--- config.mk ---
export PLATFORM = asap7
export DESIGN_NAME = mc_beq_control_flat
export DESIGN_NICKNAME = d
export VERILOG_FILES = /design/src/rtl/mc_beq_control_if.sv /design/src/rtl/mc_beq_control.sv /design/src/flat_wrapper.sv
export SDC_FILE = /design/constraint.sdc
export NUM_CORES = 1
export LEC_CHECK = 0
export BUFFER_PORTS_ARGS = -buffer_cell BUFx2_ASAP7_75t_R
export CORE_AREA = 0.8 0.8 14.7 13.5
export CORNER = TC
export DETAILED_ROUTE_END_ITERATION = 6
export DIE_AREA = 0 0 15.5 14.3
export PLACE_DENSITY = 0.82
export SLEW_MARGIN = 20
export SYNTH_ARGS = -nofsm -noshare
export SYNTH_HDL_FRONTEND = slang
export SYNTH_SLANG_ARGS = --single-unit
export TNS_END_PERCENT = 30
--- constraint.sdc ---
# times in ps, capacitances in fF
create_clock -name clk -period 630 [get_ports clk]
set_input_delay 126 -clock clk [delete_from_list [all_inputs] [get_ports clk]]
set_output_delay 126 -clock clk [all_outputs]
set_load 3 [all_outputs]
--- src/rtl/mc_beq_control_if.sv ---
// ============================================================================
// mc_beq_control_if : instruction handshake and datapath control bundle
// Rev 1.0
// ============================================================================
`default_nettype none

interface mc_beq_control_if #(
  parameter int PC_W = 32
) ();

  logic            instr_valid;
  logic [31:0]     instr;
  logic            instr_ready;
  logic [PC_W-1:0] pc;
  logic [4:0]      rd_reg1;
  logic [4:0]      rd_reg2;
  logic [4:0]      wr_reg;
  logic            wr_enable;
  logic [5:0]      alu_op;
  logic            zero;
  logic            retire;
  logic            branch_taken;
  logic            illegal;

  // Sequencer side
  modport master (
    input  instr_valid, instr, zero,
    output instr_ready, pc, rd_reg1, rd_reg2, wr_reg, wr_enable, alu_op,
           retire, branch_taken, illegal
  );

  // Instruction source / datapath side
  modport slave (
    output instr_valid, instr, zero,
    input  instr_ready, pc, rd_reg1, rd_reg2, wr_reg, wr_enable, alu_op,
           retire, branch_taken, illegal
  );

endinterface

`default_nettype wire

--- src/rtl/mc_beq_control.sv ---
// ============================================================================
// mc_beq_control : multi-cycle sequencer for R-type ALU ops and beq
// Rev 1.0
// ============================================================================
`default_nettype none

module mc_beq_control #(
  parameter int PC_W = 32
) (
  input  wire                 clk,
  input  wire                 rst_n,
  mc_beq_control_if.master    bus
);

  localparam logic [5:0] c_op_rtype   = 6'h00;
  localparam logic [5:0] c_op_beq     = 6'h04;
  localparam logic [5:0] c_funct_add  = 6'h20;
  localparam logic [5:0] c_funct_sub  = 6'h22;
  localparam logic [5:0] c_funct_and  = 6'h24;
  localparam logic [5:0] c_funct_or   = 6'h25;
  localparam logic [5:0] c_funct_slt  = 6'h2A;

  typedef enum logic [1:0] {
    FETCH  = 2'd0,
    DECODE = 2'd1,
    EXEC   = 2'd2,
    WB     = 2'd3
  } state_t;

  state_t          state_q, state_d;
  logic [PC_W-1:0] pc_q, pc_d;
  logic [31:0]     ir_q, ir_d;
  logic [5:0]      alu_op_q, alu_op_d;

  logic            instr_ready;
  logic            wr_enable;
  logic            retire;
  logic            branch_taken;
  logic            illegal;

  logic [5:0]      opcode;
  logic [5:0]      funct;
  logic            is_rtype;
  logic            is_beq;
  logic [PC_W-1:0] br_off;
  logic [PC_W-1:0] pc_plus4;
  logic [PC_W-1:0] pc_branch;

  assign opcode   = ir_q[31:26];
  assign funct    = ir_q[5:0];
  assign is_beq   = (opcode == c_op_beq);
  assign is_rtype = (opcode == c_op_rtype) &&
                    ((funct == c_funct_add) || (funct == c_funct_sub) ||
                     (funct == c_funct_and) || (funct == c_funct_or)  ||
                     (funct == c_funct_slt));

  // Word offset sign-extended to PC_W then scaled to bytes
  if (PC_W > 18) begin : g_off_wide
    assign br_off = {{(PC_W-18){ir_q[15]}}, ir_q[15:0], 2'b00};
  end else begin : g_off_exact
    assign br_off = {ir_q[15:0], 2'b00};
  end

  assign pc_plus4  = pc_q + PC_W'(4);
  assign pc_branch = pc_plus4 + br_off;

  always_ff @(posedge clk or negedge rst_n) begin
    if (!rst_n) begin
      state_q  <= FETCH;
      pc_q     <= '0;
      ir_q     <= '0;
      alu_op_q <= '0;
    end else begin
      state_q  <= state_d;
      pc_q     <= pc_d;
      ir_q     <= ir_d;
      alu_op_q <= alu_op_d;
    end
  end

  always_comb begin
    state_d      = state_q;
    pc_d         = pc_q;
    ir_d         = ir_q;
    alu_op_d     = alu_op_q;
    instr_ready  = 1'b0;
    wr_enable    = 1'b0;
    retire       = 1'b0;
    branch_taken = 1'b0;
    illegal      = 1'b0;

    case (state_q)
      FETCH: begin
        instr_ready = 1'b1;
        if (bus.instr_valid) begin
          ir_d    = bus.instr;
          state_d = DECODE;
        end
      end

      DECODE: begin
        if (is_rtype) begin
          alu_op_d = funct;
          state_d  = EXEC;
        end else if (is_beq) begin
          alu_op_d = c_funct_sub;
          state_d  = EXEC;
        end else begin
          // Unsupported encodings retire here without touching alu_op
          retire  = 1'b1;
          illegal = 1'b1;
          pc_d    = pc_plus4;
          state_d = FETCH;
        end
      end

      EXEC: begin
        if (is_beq) begin
          retire  = 1'b1;
          state_d = FETCH;
          if (bus.zero) begin
            branch_taken = 1'b1;
            pc_d         = pc_branch;
          end else begin
            pc_d         = pc_plus4;
          end
        end else begin
          state_d = WB;
        end
      end

      WB: begin
        wr_enable = 1'b1;
        retire    = 1'b1;
        pc_d      = pc_plus4;
        state_d   = FETCH;
      end

      default: begin
        state_d = FETCH;
      end
    endcase
  end

  assign bus.instr_ready  = instr_ready;
  assign bus.pc           = pc_q;
  assign bus.rd_reg1      = ir_q[25:21];
  assign bus.rd_reg2      = ir_q[20:16];
  assign bus.wr_reg       = ir_q[15:11];
  assign bus.wr_enable    = wr_enable;
  assign bus.alu_op       = alu_op_q;
  assign bus.retire       = retire;
  assign bus.branch_taken = branch_taken;
  assign bus.illegal      = illegal;

endmodule

`default_nettype wire

--- src/flat_wrapper.sv ---
// flat-port wrapper written by rule: the top's interface ports become plain ports
module mc_beq_control_flat 
#(
  parameter int PC_W = 32
)
  (clk, rst_n, bus_instr_valid, bus_instr, bus_zero, bus_instr_ready, bus_pc, bus_rd_reg1, bus_rd_reg2, bus_wr_reg, bus_wr_enable, bus_alu_op, bus_retire, bus_branch_taken, bus_illegal);
  mc_beq_control_if #(.PC_W(PC_W)) bus_i ();
  input  wire clk;
  input  wire rst_n;
  input wire logic [$bits(bus_i.instr_valid)-1:0] bus_instr_valid;
  input wire logic [$bits(bus_i.instr)-1:0] bus_instr;
  input wire logic [$bits(bus_i.zero)-1:0] bus_zero;
  output wire logic [$bits(bus_i.instr_ready)-1:0] bus_instr_ready;
  output wire logic [$bits(bus_i.pc)-1:0] bus_pc;
  output wire logic [$bits(bus_i.rd_reg1)-1:0] bus_rd_reg1;
  output wire logic [$bits(bus_i.rd_reg2)-1:0] bus_rd_reg2;
  output wire logic [$bits(bus_i.wr_reg)-1:0] bus_wr_reg;
  output wire logic [$bits(bus_i.wr_enable)-1:0] bus_wr_enable;
  output wire logic [$bits(bus_i.alu_op)-1:0] bus_alu_op;
  output wire logic [$bits(bus_i.retire)-1:0] bus_retire;
  output wire logic [$bits(bus_i.branch_taken)-1:0] bus_branch_taken;
  output wire logic [$bits(bus_i.illegal)-1:0] bus_illegal;
  assign bus_i.instr_valid = bus_instr_valid;
  assign bus_i.instr = bus_instr;
  assign bus_i.zero = bus_zero;
  assign bus_instr_ready = bus_i.instr_ready;
  assign bus_pc = bus_i.pc;
  assign bus_rd_reg1 = bus_i.rd_reg1;
  assign bus_rd_reg2 = bus_i.rd_reg2;
  assign bus_wr_reg = bus_i.wr_reg;
  assign bus_wr_enable = bus_i.wr_enable;
  assign bus_alu_op = bus_i.alu_op;
  assign bus_retire = bus_i.retire;
  assign bus_branch_taken = bus_i.branch_taken;
  assign bus_illegal = bus_i.illegal;
  mc_beq_control #(.PC_W(PC_W)) u_core (.clk(clk), .rst_n(rst_n), .bus(bus_i));
endmodule
==> flow_metrics.tcl, run 1 <==
set metrics [dict create \
    floorplan.die.width_microns 15.5 \
    p_leak_nw 81.8 \
    reg2regPathDepth 14 \
    worstMarginPinSlew_ps 233 \
    cts_tree "built" \
    cts_root_buf "BUFx4" \
    ctsHoldBuffers 0 \
    synth.top_cell.area_share_pct 25.6 \
    drive_gt1_share_pct 33.4 \
    dieArea_sq_um 222 \
    seq_area_frac_synth_pct 25.6 \
    fin_crit_ps 604 \
    hold_start "u_core.bus.alu_op[0]" \
    critPathKind "flop to flop" \
    finalSetupTns_ps 0 \
    htree_levels 3 \
    wl_per_cell_microns 1.99 \
    postSynthCellCount 824 \
    cpPeakStageDelay_ps 95 \
    clockBufferDepth 2 \
    wirelength_microns 2080 \
    drc 0 \
    synth_area_sq_um 102 \
    final_nets 980 \
    coreArea_sq_um 176 \
    sw_frac_of_total_pct 48.0 \
    p_per_area_nw_per_um2 12600 \
    start_util_pct 57.9 \
    hold_viol 0 \
    via_per_inst 7.59 \
    io_buffer_count 90 \
    crit_path_max_fanout 9 \
    fmax_mhz 1650 \
    final-max-slew-violation-count 0 \
    synth_cell_types 47 \
    wl_m4_microns 245 \
    synthXorXnorAreaFrac_pct 9.13 \
    status "completed" \
    relSlewSlack_pct 27.2 \
    die_h_microns 14.3 \
    synth_compound_area_share_pct 25.9 \
    clock_power_share_pct 6.6 \
    clk_latency_ps 68 \
    peakVddDrop_mv 3.42 \
    async_flop_share_pct 100 \
    instances_no_fill 1041 \
    drv_cap 0 \
    critPathArrivalTime_ps 664 \
    multiInputGateArea_sq_um 66.5 \
    synth_comb_area_leader "simple AND/OR/NAND/NOR gates" \
    synth_area_leaders "DFFASRHQNx1 26%, XNOR2x2 8.3%, AO21x1 6.2%, BUFx2 4.9%, NOR2x1 4.3%" \
    diodes 0 \
    startpoint_type "flop" \
    synth_simple_gate_area_share_pct 29.4 \
    grt_max_degree 66 \
    boundaryPins 94 \
    cts_made_buffers 9 \
    critical_path.top_delay_family "compound AO/OA/AOI/OAI gates" \
    cp-end-kind "flop" \
    power_frac_seq_pct 19.8 \
    num-fill-cells 969 \
    drt_pre_antenna_iters 4 \
    rows 47 \
    timing.rr.end "u_core.bus.pc[23]" \
    antenna_left 0 \
    clkTransAtPathRegs_ps 29 \
    power_switching_mw 0.685 \
    area_growth_pct 10.7 \
    grt_overflow 0 \
    skew_ps 5.73 \
    ff_latch_area_sq_um 26.2 \
    synth_most_common_cell "INVx1" \
    required_ps 689 \
    power_frac_comb_pct 73.6 \
    grt_pass1_vias 7148 \
    cts.sinks 69 \
    cp_num_buf_inv 0 \
    crit_chain "XNOR2x2 -> FAx1 -> FAx1 -> OR4x1 -> AO32x1 -> AOI22x1 -> OA211x2 -> AOI221x1 -> OA21x2 -> OAI21x1 -> AOI211x1 -> XNOR2x2 -> AND5x1 -> AOI211x1" \
    worstHoldEndpoint "u_core.bus.alu_op[0]" \
    hp-class "flop to flop" \
    grt_usage_pct 11.4 \
    dp_cells 1025 \
    final.period_utilization_pct 95.9 \
    m3WireLength_microns 1010 \
    setup_violations 0 \
    synthFlopType "DFFASRHQNx1" \
    cts_setup_buffers 0 \
    worstReg2RegStart "u_core.bus.pc[2]" \
    p_int_mw 0.742 \
    synth_top_area_cell "DFFASRHQNx1" \
    post_cts_resized 0 \
    yosysWarnings 1 \
    dp_hpwl_microns 1560 \
    via_count 7898 \
    gp_congestion 0.570 \
    rsz0062_at_grt "no" \
    synth_commonest_cells "80 x INVx1, 72 x AO21x1, 69 x DFFASRHQNx1, 68 x BUFx2, 53 x XNOR2x2" \
    m2_length_microns 761 \
    ys_ff_latch 69 \
    hold_path_depth 2 \
    ff2ff_setup_slack_ps 26 \
    drt_iter0_drc 215 \
    postSynthAreaPerCell_sq_um 0.124 \
    slowest_stage "DFFASRHQNx1" \
    grt_pass1_wl_microns 3350 \
    synth_fa_ha_area_share_pct 0.786 \
]
cell families after synthesis:
family,Yosys count
AO/OA/AOI/OAI,219
XOR/XNOR,58
adder cells (fa/ha/maj),5
buffers and inverters,156
flip-flops,69
other,2
AND/OR/NAND/NOR,315
state kept, by name, summed over array words and instances, names as in the netlist:
signal             cells
u_core.bus.pc         30
u_core.bus.alu_op      5
u_core.ir_q           32
u_core.state_q         2
area by class of cell:
| type | instances | area share [%] |
|---|---|---|
| clock buffer | 9 | 0.813 |
| clock inverter | 7 | 1.24 |
| inverter | 80 | 3.10 |
| multi-input combinational | 597 | 58.9 |
| sequential | 69 | 23.2 |
| tap | 94 | 2.43 |
| tie | 72 | 2.79 |
| timing repair buffer | 113 | 7.59 |
metal layers:
| metal | up-vias | GRT usage, % | part of all wire, % |
|---|---|---|---|
| M2 | 4237 | 27.2 | 37 |
| M4 | 83 | 2.65 | 12 |
| M5 | 0 | 2.87 | 2.6 |
| M3 | 546 | 22.9 | 49 |
| M1 | 3032 | - | - |
| M7 | - | 0 | 0 |
| M6 | 0 | 0 | 0 |
how the worst max path moves through the flow:
| stage | slack [ps] | cells past startpoint | start | end |
|---|---|---|---|---|
| 2_1_floorplan | 54 | 16 | u_core.bus.pc[2] | u_core.bus.pc[31] |
| 3_3_place_gp | 37 | 14 | u_core.bus.pc[2] | u_core.bus.pc[31] |
| 3_5_place_dp | 28 | 14 | u_core.bus.pc[2] | u_core.bus.pc[31] |
| 4_1_cts | 27 | 14 | u_core.bus.pc[2] | u_core.bus.pc[23] |
| 5_1_grt | 9 | 14 | u_core.bus.pc[2] | u_core.bus.pc[27] |
| 6_report | 26 | 14 | u_core.bus.pc[2] | u_core.bus.pc[23] |
layout by cell type (no fill, tap or decap), drive strengths merged, types with 6 or more instances in the layout:
| cell type | synthesis | layout |
|---|---|---|
| AOI211 | 12 | 12 |
| AO32 | 7 | 7 |
| NOR2 | 50 | 50 |
| AO22 | 9 | 9 |
| AO21 | 72 | 72 |
| AOI21 | 20 | 20 |
| OR2 | 19 | 19 |
| XNOR2 | 54 | 54 |
| AND3 | 41 | 41 |
| OA21 | 33 | 33 |
| OR4 | 26 | 26 |
| OAI21 | 15 | 15 |
| AO221 | 7 | 7 |
| OR3 | 42 | 42 |
| NAND2 | 46 | 46 |
| AND4 | 24 | 24 |
| DFFASRHQN | 69 | 69 |
| BUF | 76 | 122 |
| OA211 | 13 | 13 |
| AO31 | 6 | 6 |
| AND2 | 38 | 38 |
| TIEHI | 1 | 69 |
| NAND3 | 12 | 12 |
| NOR3 | 7 | 7 |
| INV | 80 | 84 |
metrics by stage:
step	instance area (sq um)	hold WS, ps	util, %	setup WS [ps]	power (mW)
3_3_place_gp	111	68.4	62.8	36.7	1.32
6_report	113	67.5	64.1	25.6	1.43
3_5_place_dp	111	69.1	62.8	27.8	1.33
2_1_floorplan	105	72.1	-	53.5	1.22
4_1_cts	113	67.8	64.1	27.4	1.43
5_1_grt	113	69.0	64.1	9.36	1.48
tightest hold or removal path, stage by stage, from the launching register on:
cell	delay [ps]
DFFASRHQNx1	56
INVx1	10
AO22x1	20
power by group through the flow:
stage                     clock network, mW  logic [mW]  registers, mW
final                                0.0941        1.05          0.283
after global routing                  0.101        1.09          0.288
after CTS                            0.0959        1.05          0.283
after detailed placement                  0        1.04          0.287
after global placement                    0        1.04          0.286
after floorplan                           0       0.974          0.249
Power figures use the tool's default switching activity.
==> inputs of run 2 (changes only) <==
--- a/config.mk
+++ b/config.mk
@@ -5,6 +5,7 @@
 export SDC_FILE = /design/constraint.sdc
 export NUM_CORES = 1
 export LEC_CHECK = 0
+export ABC_AREA = 1
 export BUFFER_PORTS_ARGS = -buffer_cell BUFx2_ASAP7_75t_R
 export CORE_AREA = 0.8 0.8 14.7 13.5
 export CORNER = TC
==> run 2 against run 1 <==
Against the previous run:
- largest power group unchanged
- critical path type is now flop to primary output
- sequential cell count stayed put
- worst setup slack improved by 53 ps
- via count fell by 1.5%
==> flow_metrics.tcl, run 2 <==
set metrics [dict create \
    worstReg2RegStart "u_core.bus.pc[2]" \
    reg2regPathDepth 14 \
    power_frac_comb_pct 74.1 \
    p_per_area_nw_per_um2 12800 \
    m2_length_microns 828 \
    final_nets 1046 \
    ff2ff_setup_slack_ps 116 \
    final_common_cell "INVx1" \
    yosysWarnings 1 \
    instances_no_fill 1106 \
    ys_ff_latch 69 \
    power_frac_seq_pct 19.9 \
    peakVddDrop_mv 3.17 \
    worstMarginPinSlew_ps 211 \
    placed_area_sq_um 112 \
    largest_reg_flops 32 \
    rows 47 \
    via_per_inst 7.03 \
    drv_cap 0 \
    final.period_utilization_pct 87.4 \
    final-max-slew-violation-count 0 \
    seq_area_frac_synth_pct 25.7 \
    antenna_left 0 \
    drt_iter0_drc 127 \
    clkTransAtPathRegs_ps 24 \
    postSynthCellCount 869 \
    drive_gt1_share_pct 25.4 \
    cts_made_buffers 9 \
    finalSetupTns_ps 0 \
    ff_latch_area_sq_um 26.2 \
    status "completed" \
    diodes 0 \
    startpoint_type "flop" \
    synthFlopType "DFFASRHQNx1" \
    synth_cell_types 41 \
    dieArea_sq_um 222 \
    dp_cells 1091 \
    synth_area_leaders "DFFASRHQNx1 26%, NOR2x1 10%, AO21x1 9.1%, OAI21x1 6.4%, NAND2x1 6.4%" \
    synth_top_area_cell "DFFASRHQNx1" \
    fin_crit_ps 551 \
    final_util_pct 64.3 \
    cts.sinks 69 \
    grt_usage_pct 11.9 \
    synth_simple_gate_area_share_pct 32.8 \
    floorplan.die.width_microns 15.5 \
    start_util_pct 57.7 \
    power_switching_mw 0.783 \
    wirelength_microns 2140 \
    wl_per_cell_microns 1.93 \
    crit_path_max_fanout 10 \
    critPathLaunch "u_core.ir_q[2]" \
    grt_overflow 0 \
    setup_violations 0 \
    fin_area_sq_um 113 \
    coreArea_sq_um 176 \
    synth_compound_area_share_pct 27.1 \
    p_int_mw 0.671 \
    num-fill-cells 1012 \
    synthXorXnorAreaFrac_pct 4.35 \
    rsz0062_at_grt "no" \
    hp-class "flop to flop" \
    synth_commonest_cells "136 x INVx1, 118 x NOR2x1, 106 x AO21x1, 74 x NAND2x1, 69 x DFFASRHQNx1" \
    drt_pre_antenna_iters 4 \
    synth_area_sq_um 102 \
    wl_m4_microns 235 \
    critPathArrivalTime_ps 425 \
    layout_common_cells "136 x INVx1, 118 x NOR2x1, 106 x AO21x1" \
    p_leak_nw 75.9 \
    cts_tree "built" \
    timing.rr.end "u_core.bus.pc[29]" \
    ctsHoldBuffers 0 \
    critPathKind "flop to primary output" \
    grt_max_degree 44 \
    cp-endpoint "bus_retire" \
    multiInputGateArea_sq_um 65.7 \
    clockBufferDepth 2 \
    postSynthAreaPerCell_sq_um 0.117 \
    synth_comb_area_leader "simple AND/OR/NAND/NOR gates" \
    cts_setup_buffers 0 \
    top_register "u_core.ir_q" \
    clk_latency_ps 66 \
    via_count 7777 \
    die_h_microns 14.3 \
    clock_power_share_pct 6.1 \
    sw_frac_of_total_pct 53.9 \
    synth_most_common_cell "INVx1" \
    cp-end-kind "primary output" \
    async_flop_share_pct 100 \
    boundaryPins 94 \
    synth.top_cell.area_share_pct 25.7 \
    htree_levels 3 \
    area_growth_pct 11.5 \
    relSlewSlack_pct 33.9 \
    fmax_mhz 1820 \
    skew_ps 5.78 \
    gp_congestion 0.607 \
    grt_pass1_vias 7050 \
    hold_viol 0 \
    drc 0 \
    required_ps 504 \
    cts_root_buf "BUFx4" \
    synth_fa_ha_area_share_pct 0.531 \
    grt_pass1_wl_microns 3410 \
    post_cts_resized 0 \
    io_buffer_count 90 \
    dp_hpwl_microns 1730 \
    m3WireLength_microns 1010 \
]
-- run 2: area by class of cell --
class | count | area share (%)
clock buffers | 10 | 0.991
clock inverters | 5 | 0.373
inverters | 145 | 5.71
multi-input cells | 611 | 58.0
flip-flops and latches | 69 | 23.1
well taps | 94 | 2.42
tie cells | 72 | 2.78
repair buffers | 100 | 6.61
-- run 2: worst max-delay path: stages (launching register included) --
cell	delay [ps]
DFFASRHQNx1	71
INVx1	34
OA21x2	31
OA211x2	27
AND5x1	53
NOR2x1	23
NOR2x1	21
NOR2x1	48
BUFx2	45
-- run 2: worst min path at each step --
stage                                    start              endpoint  slack [ps]  cells after the start
after floorplan           u_core.bus.alu_op[1]  u_core.bus.alu_op[1]          56                      1
after CTS                 u_core.bus.alu_op[1]  u_core.bus.alu_op[1]          58                      1
after global routing      u_core.bus.alu_op[1]  u_core.bus.alu_op[1]          59                      1
after detailed placement  u_core.bus.alu_op[1]  u_core.bus.alu_op[1]          59                      1
final                     u_core.bus.alu_op[1]  u_core.bus.alu_op[1]          58                      1
after global placement    u_core.bus.alu_op[1]  u_core.bus.alu_op[1]          58                      1
-- run 2: cell families (layout without fill, tap and decap cells) --
logic type | count (synthesis) | count (layout)
flip-flops | 69 | 69
XOR/XNOR | 27 | 27
AND/OR/NAND/NOR | 322 | 322
buffers and inverters | 187 | 260
adder cells (fa/ha/maj) | 3 | 3
AO/OA/AOI/OAI | 259 | 259
other | 2 | 72
-- run 2: power by group through the flow --
| stage | Clock (mW) | Sequential [mW] | Combinational, mW |
|---|---|---|---|
| floorplan | 0 | 0.279 | 0.948 |
| global placement | 0 | 0.291 | 1.06 |
| detailed placement | 0 | 0.292 | 1.07 |
| CTS | 0.0888 | 0.289 | 1.07 |
| global route | 0.0928 | 0.294 | 1.12 |
| finish | 0.0881 | 0.289 | 1.08 |
-- run 2: per-layer routing --
metal | vias to the layer above | global-route usage, % | share of wire (%)
M2 | 4214 | 29.4 | 39
M5 | 2 | 3.17 | 3.0
M3 | 536 | 23.2 | 47
M7 | - | 0 | 0
M4 | 71 | 2.23 | 11
M6 | 0 | 0 | 0.047
M1 | 2954 | - | -
-- run 2: stage by stage --
stage	power (mW)	worst slack (ps)	hold slack [ps]
global route	1.51	70.6	59.5
finish	1.45	79.1	57.8
floorplan	1.23	155	56.1
global placement	1.35	128	58.5
CTS	1.45	83.1	58.1
detailed placement	1.36	121	59.0
==> inputs of run 3 (changes only) <==
--- a/config.mk
+++ b/config.mk
@@ -6,12 +6,13 @@
 export NUM_CORES = 1
 export LEC_CHECK = 0
 export ABC_AREA = 1
-export BUFFER_PORTS_ARGS = -buffer_cell BUFx2_ASAP7_75t_R
+export ABC_CLOCK_PERIOD_IN_PS = 630
 export CORE_AREA = 0.8 0.8 14.7 13.5
 export CORNER = TC
 export DETAILED_ROUTE_END_ITERATION = 6
 export DIE_AREA = 0 0 15.5 14.3
-export PLACE_DENSITY = 0.82
+export DONT_BUFFER_PORTS = 1
+export PLACE_DENSITY = 0.77
 export SLEW_MARGIN = 20
 export SYNTH_ARGS = -nofsm -noshare
 export SYNTH_HDL_FRONTEND = slang
==> run 3 against run 2 <==
Against the previous run:
- utilization decreased by 3.5 points
- sequential cell count unchanged
- register-to-register slack improved by 2 ps
- clock power up 11%
- final area fell by 5.4%
- largest cell class unchanged
==> flow_metrics.tcl, run 3 (synthesis gave the netlist of run 2 again) <==
set metrics [dict create \
    grt_use_m4_pct 3.25 \
    cp-end-kind "primary output" \
    fin_crit_ps 522 \
    status "completed" \
    fmax_mhz 1920 \
    grt_overflow 0 \
    io_buffer_count 0 \
    grt_pass1_wl_microns 3300 \
    cts.sinks 69 \
    power_frac_comb_pct 72.6 \
    p_leak_nw 69.5 \
    cp_num_buf_inv 2 \
    clock_power_share_pct 7.0 \
    wl_per_cell_microns 2.03 \
    worstMarginPinSlew_ps 161 \
    grt_max_degree 70 \
    clkTransAtPathRegs_ps 27 \
    hold_ws_ps 33.3 \
    required_ps 504 \
    die_h_microns 14.3 \
    rows 47 \
    via_per_inst 7.08 \
    wirelength_microns 2060 \
    hold_viol 0 \
    dp_hpwl_microns 1630 \
    drt_iter0_drc 173 \
    num-fill-cells 1026 \
    dieArea_sq_um 222 \
    start_util_pct 57.7 \
    critPathKind "flop to primary output" \
    via_count 7189 \
    slowest_stage "DFFASRHQNx1" \
    hp-class "input port to async pin" \
    final-max-slew-violation-count 0 \
    p_int_mw 0.640 \
    clockBufferDepth 2 \
    floorplan.die.width_microns 15.5 \
    layout_common_cells "136 x INVx1, 118 x NOR2x1, 106 x AO21x1" \
    antenna_left 0 \
    boundaryPins 94 \
    final.period_utilization_pct 82.8 \
    ff_latch_area_sq_um 26.2 \
    critPathArrivalTime_ps 396 \
    cts_made_buffers 9 \
    startpoint_type "flop" \
    multiInputGateArea_sq_um 65.7 \
    coreArea_sq_um 176 \
    worst_path_most_repeated_cell "NOR2x1" \
    critical_path.top_delay_family "simple AND/OR/NAND/NOR gates" \
    area_growth_pct 5.47 \
    relSlewSlack_pct 49.8 \
    grt_usage_pct 11.6 \
    cts_setup_buffers 0 \
    crit_chain "INVx1 -> OA21x2 -> OA211x2 -> AND5x1 -> NOR2x1 -> NOR2x1 -> NOR2x1 -> BUFx3" \
    cts_root_buf "BUFx4" \
    drive_gt1_share_pct 18.0 \
    power_frac_seq_pct 20.5 \
    gp_congestion 0.589 \
    clk_latency_ps 65 \
    drv_cap 0 \
    rsz0062_at_grt "no" \
    skew_ps 4.82 \
    power_switching_mw 0.768 \
    drt_pre_antenna_iters 3 \
    grt_pass1_vias 6313 \
    p_per_area_nw_per_um2 13100 \
    use_m2_pct 30.1 \
    post_cts_resized 0 \
    finalSetupTns_ps 0 \
    ctsHoldBuffers 0 \
    final_nets 954 \
    cpPeakStageDelay_ps 71 \
    use_m3_pct 21.0 \
    drc 0 \
    peakVddDrop_mv 3.88 \
    cts_tree "built" \
    largest_reg_flops 32 \
    crit_path_max_fanout 26 \
    top_register "u_core.ir_q" \
    diodes 0 \
    setup_violations 0 \
    grt-busiest-layer "M2" \
    sw_frac_of_total_pct 54.5 \
    htree_levels 3 \
    final_common_cell "INVx1" \
]
-- run 3: cell count changes in the layout (fill, tap and decap cells not counted) --
cell          before  now
BUFx3              9    5
BUFx10             1    2
CKINVDCx5p33       0    1
INVx5              1    2
BUFx2             90    0
BUFx6f             1    3
INVx4              2    1
INVx3              2    1
-- run 3: path summary, 6_finish.rpt --
path                                   endpoint  cells past startpoint  slack [ps]            startpoint
min                        u_core.bus.alu_op[3]                      0          33                 rst_n
max                                  bus_retire                      8         108        u_core.ir_q[2]
max in group asynchronous     u_core.bus.pc[17]                      0         561                 rst_n
min in group clk           u_core.bus.alu_op[1]                      1          57  u_core.bus.alu_op[1]
max reg2reg                   u_core.bus.pc[27]                     15         118      u_core.bus.pc[2]
min reg2reg                u_core.bus.alu_op[1]                      1          57  u_core.bus.alu_op[1]
-- run 3: metal layers --
metal | wire length [microns] | part of all wire (%)
M2 | 834 | 40
M7 | 0 | 0
M3 | 929 | 45
M5 | 53 | 2.6
M4 | 242 | 12
M6 | 0 | 0
-- run 3: final cells by class --
cell class / count / share of cell area [%]
Clock buffer: 11 / 1.24
Clock inverter: 5 / 0.640
Inverter: 145 / 6.04
Multi-Input combinational cell: 611 / 61.4
Sequential cell: 69 / 24.4
Tap cell: 94 / 2.56
Tie cell: 72 / 2.94
Timing Repair Buffer: 8 / 0.816
-- run 3: stage by stage --
step | instances | power (mW) | utilization, % | instance area, sq um | setup slack (ps)
after floorplan | 939 | 1.23 | - | 105 | 155
final | 1015 | 1.41 | 60.8 | 107 | 108
after global routing | 1015 | 1.47 | 60.8 | 107 | 91.1
after global placement | 999 | 1.30 | 59.7 | 105 | 127
after detailed placement | 999 | 1.31 | 59.7 | 105 | 122
after CTS | 1015 | 1.41 | 60.8 | 107 | 110
-- run 3: power by group through the flow --
| stage | sequential, mW | clock [mW] | combinational [mW] |
|---|---|---|---|
| floorplan | 0.279 | 0 | 0.948 |
| global placement | 0.291 | 0 | 1.01 |
| detailed placement | 0.292 | 0 | 1.02 |
| CTS | 0.288 | 0.0994 | 1.02 |
| global route | 0.293 | 0.104 | 1.07 |
| finish | 0.288 | 0.0981 | 1.02 |
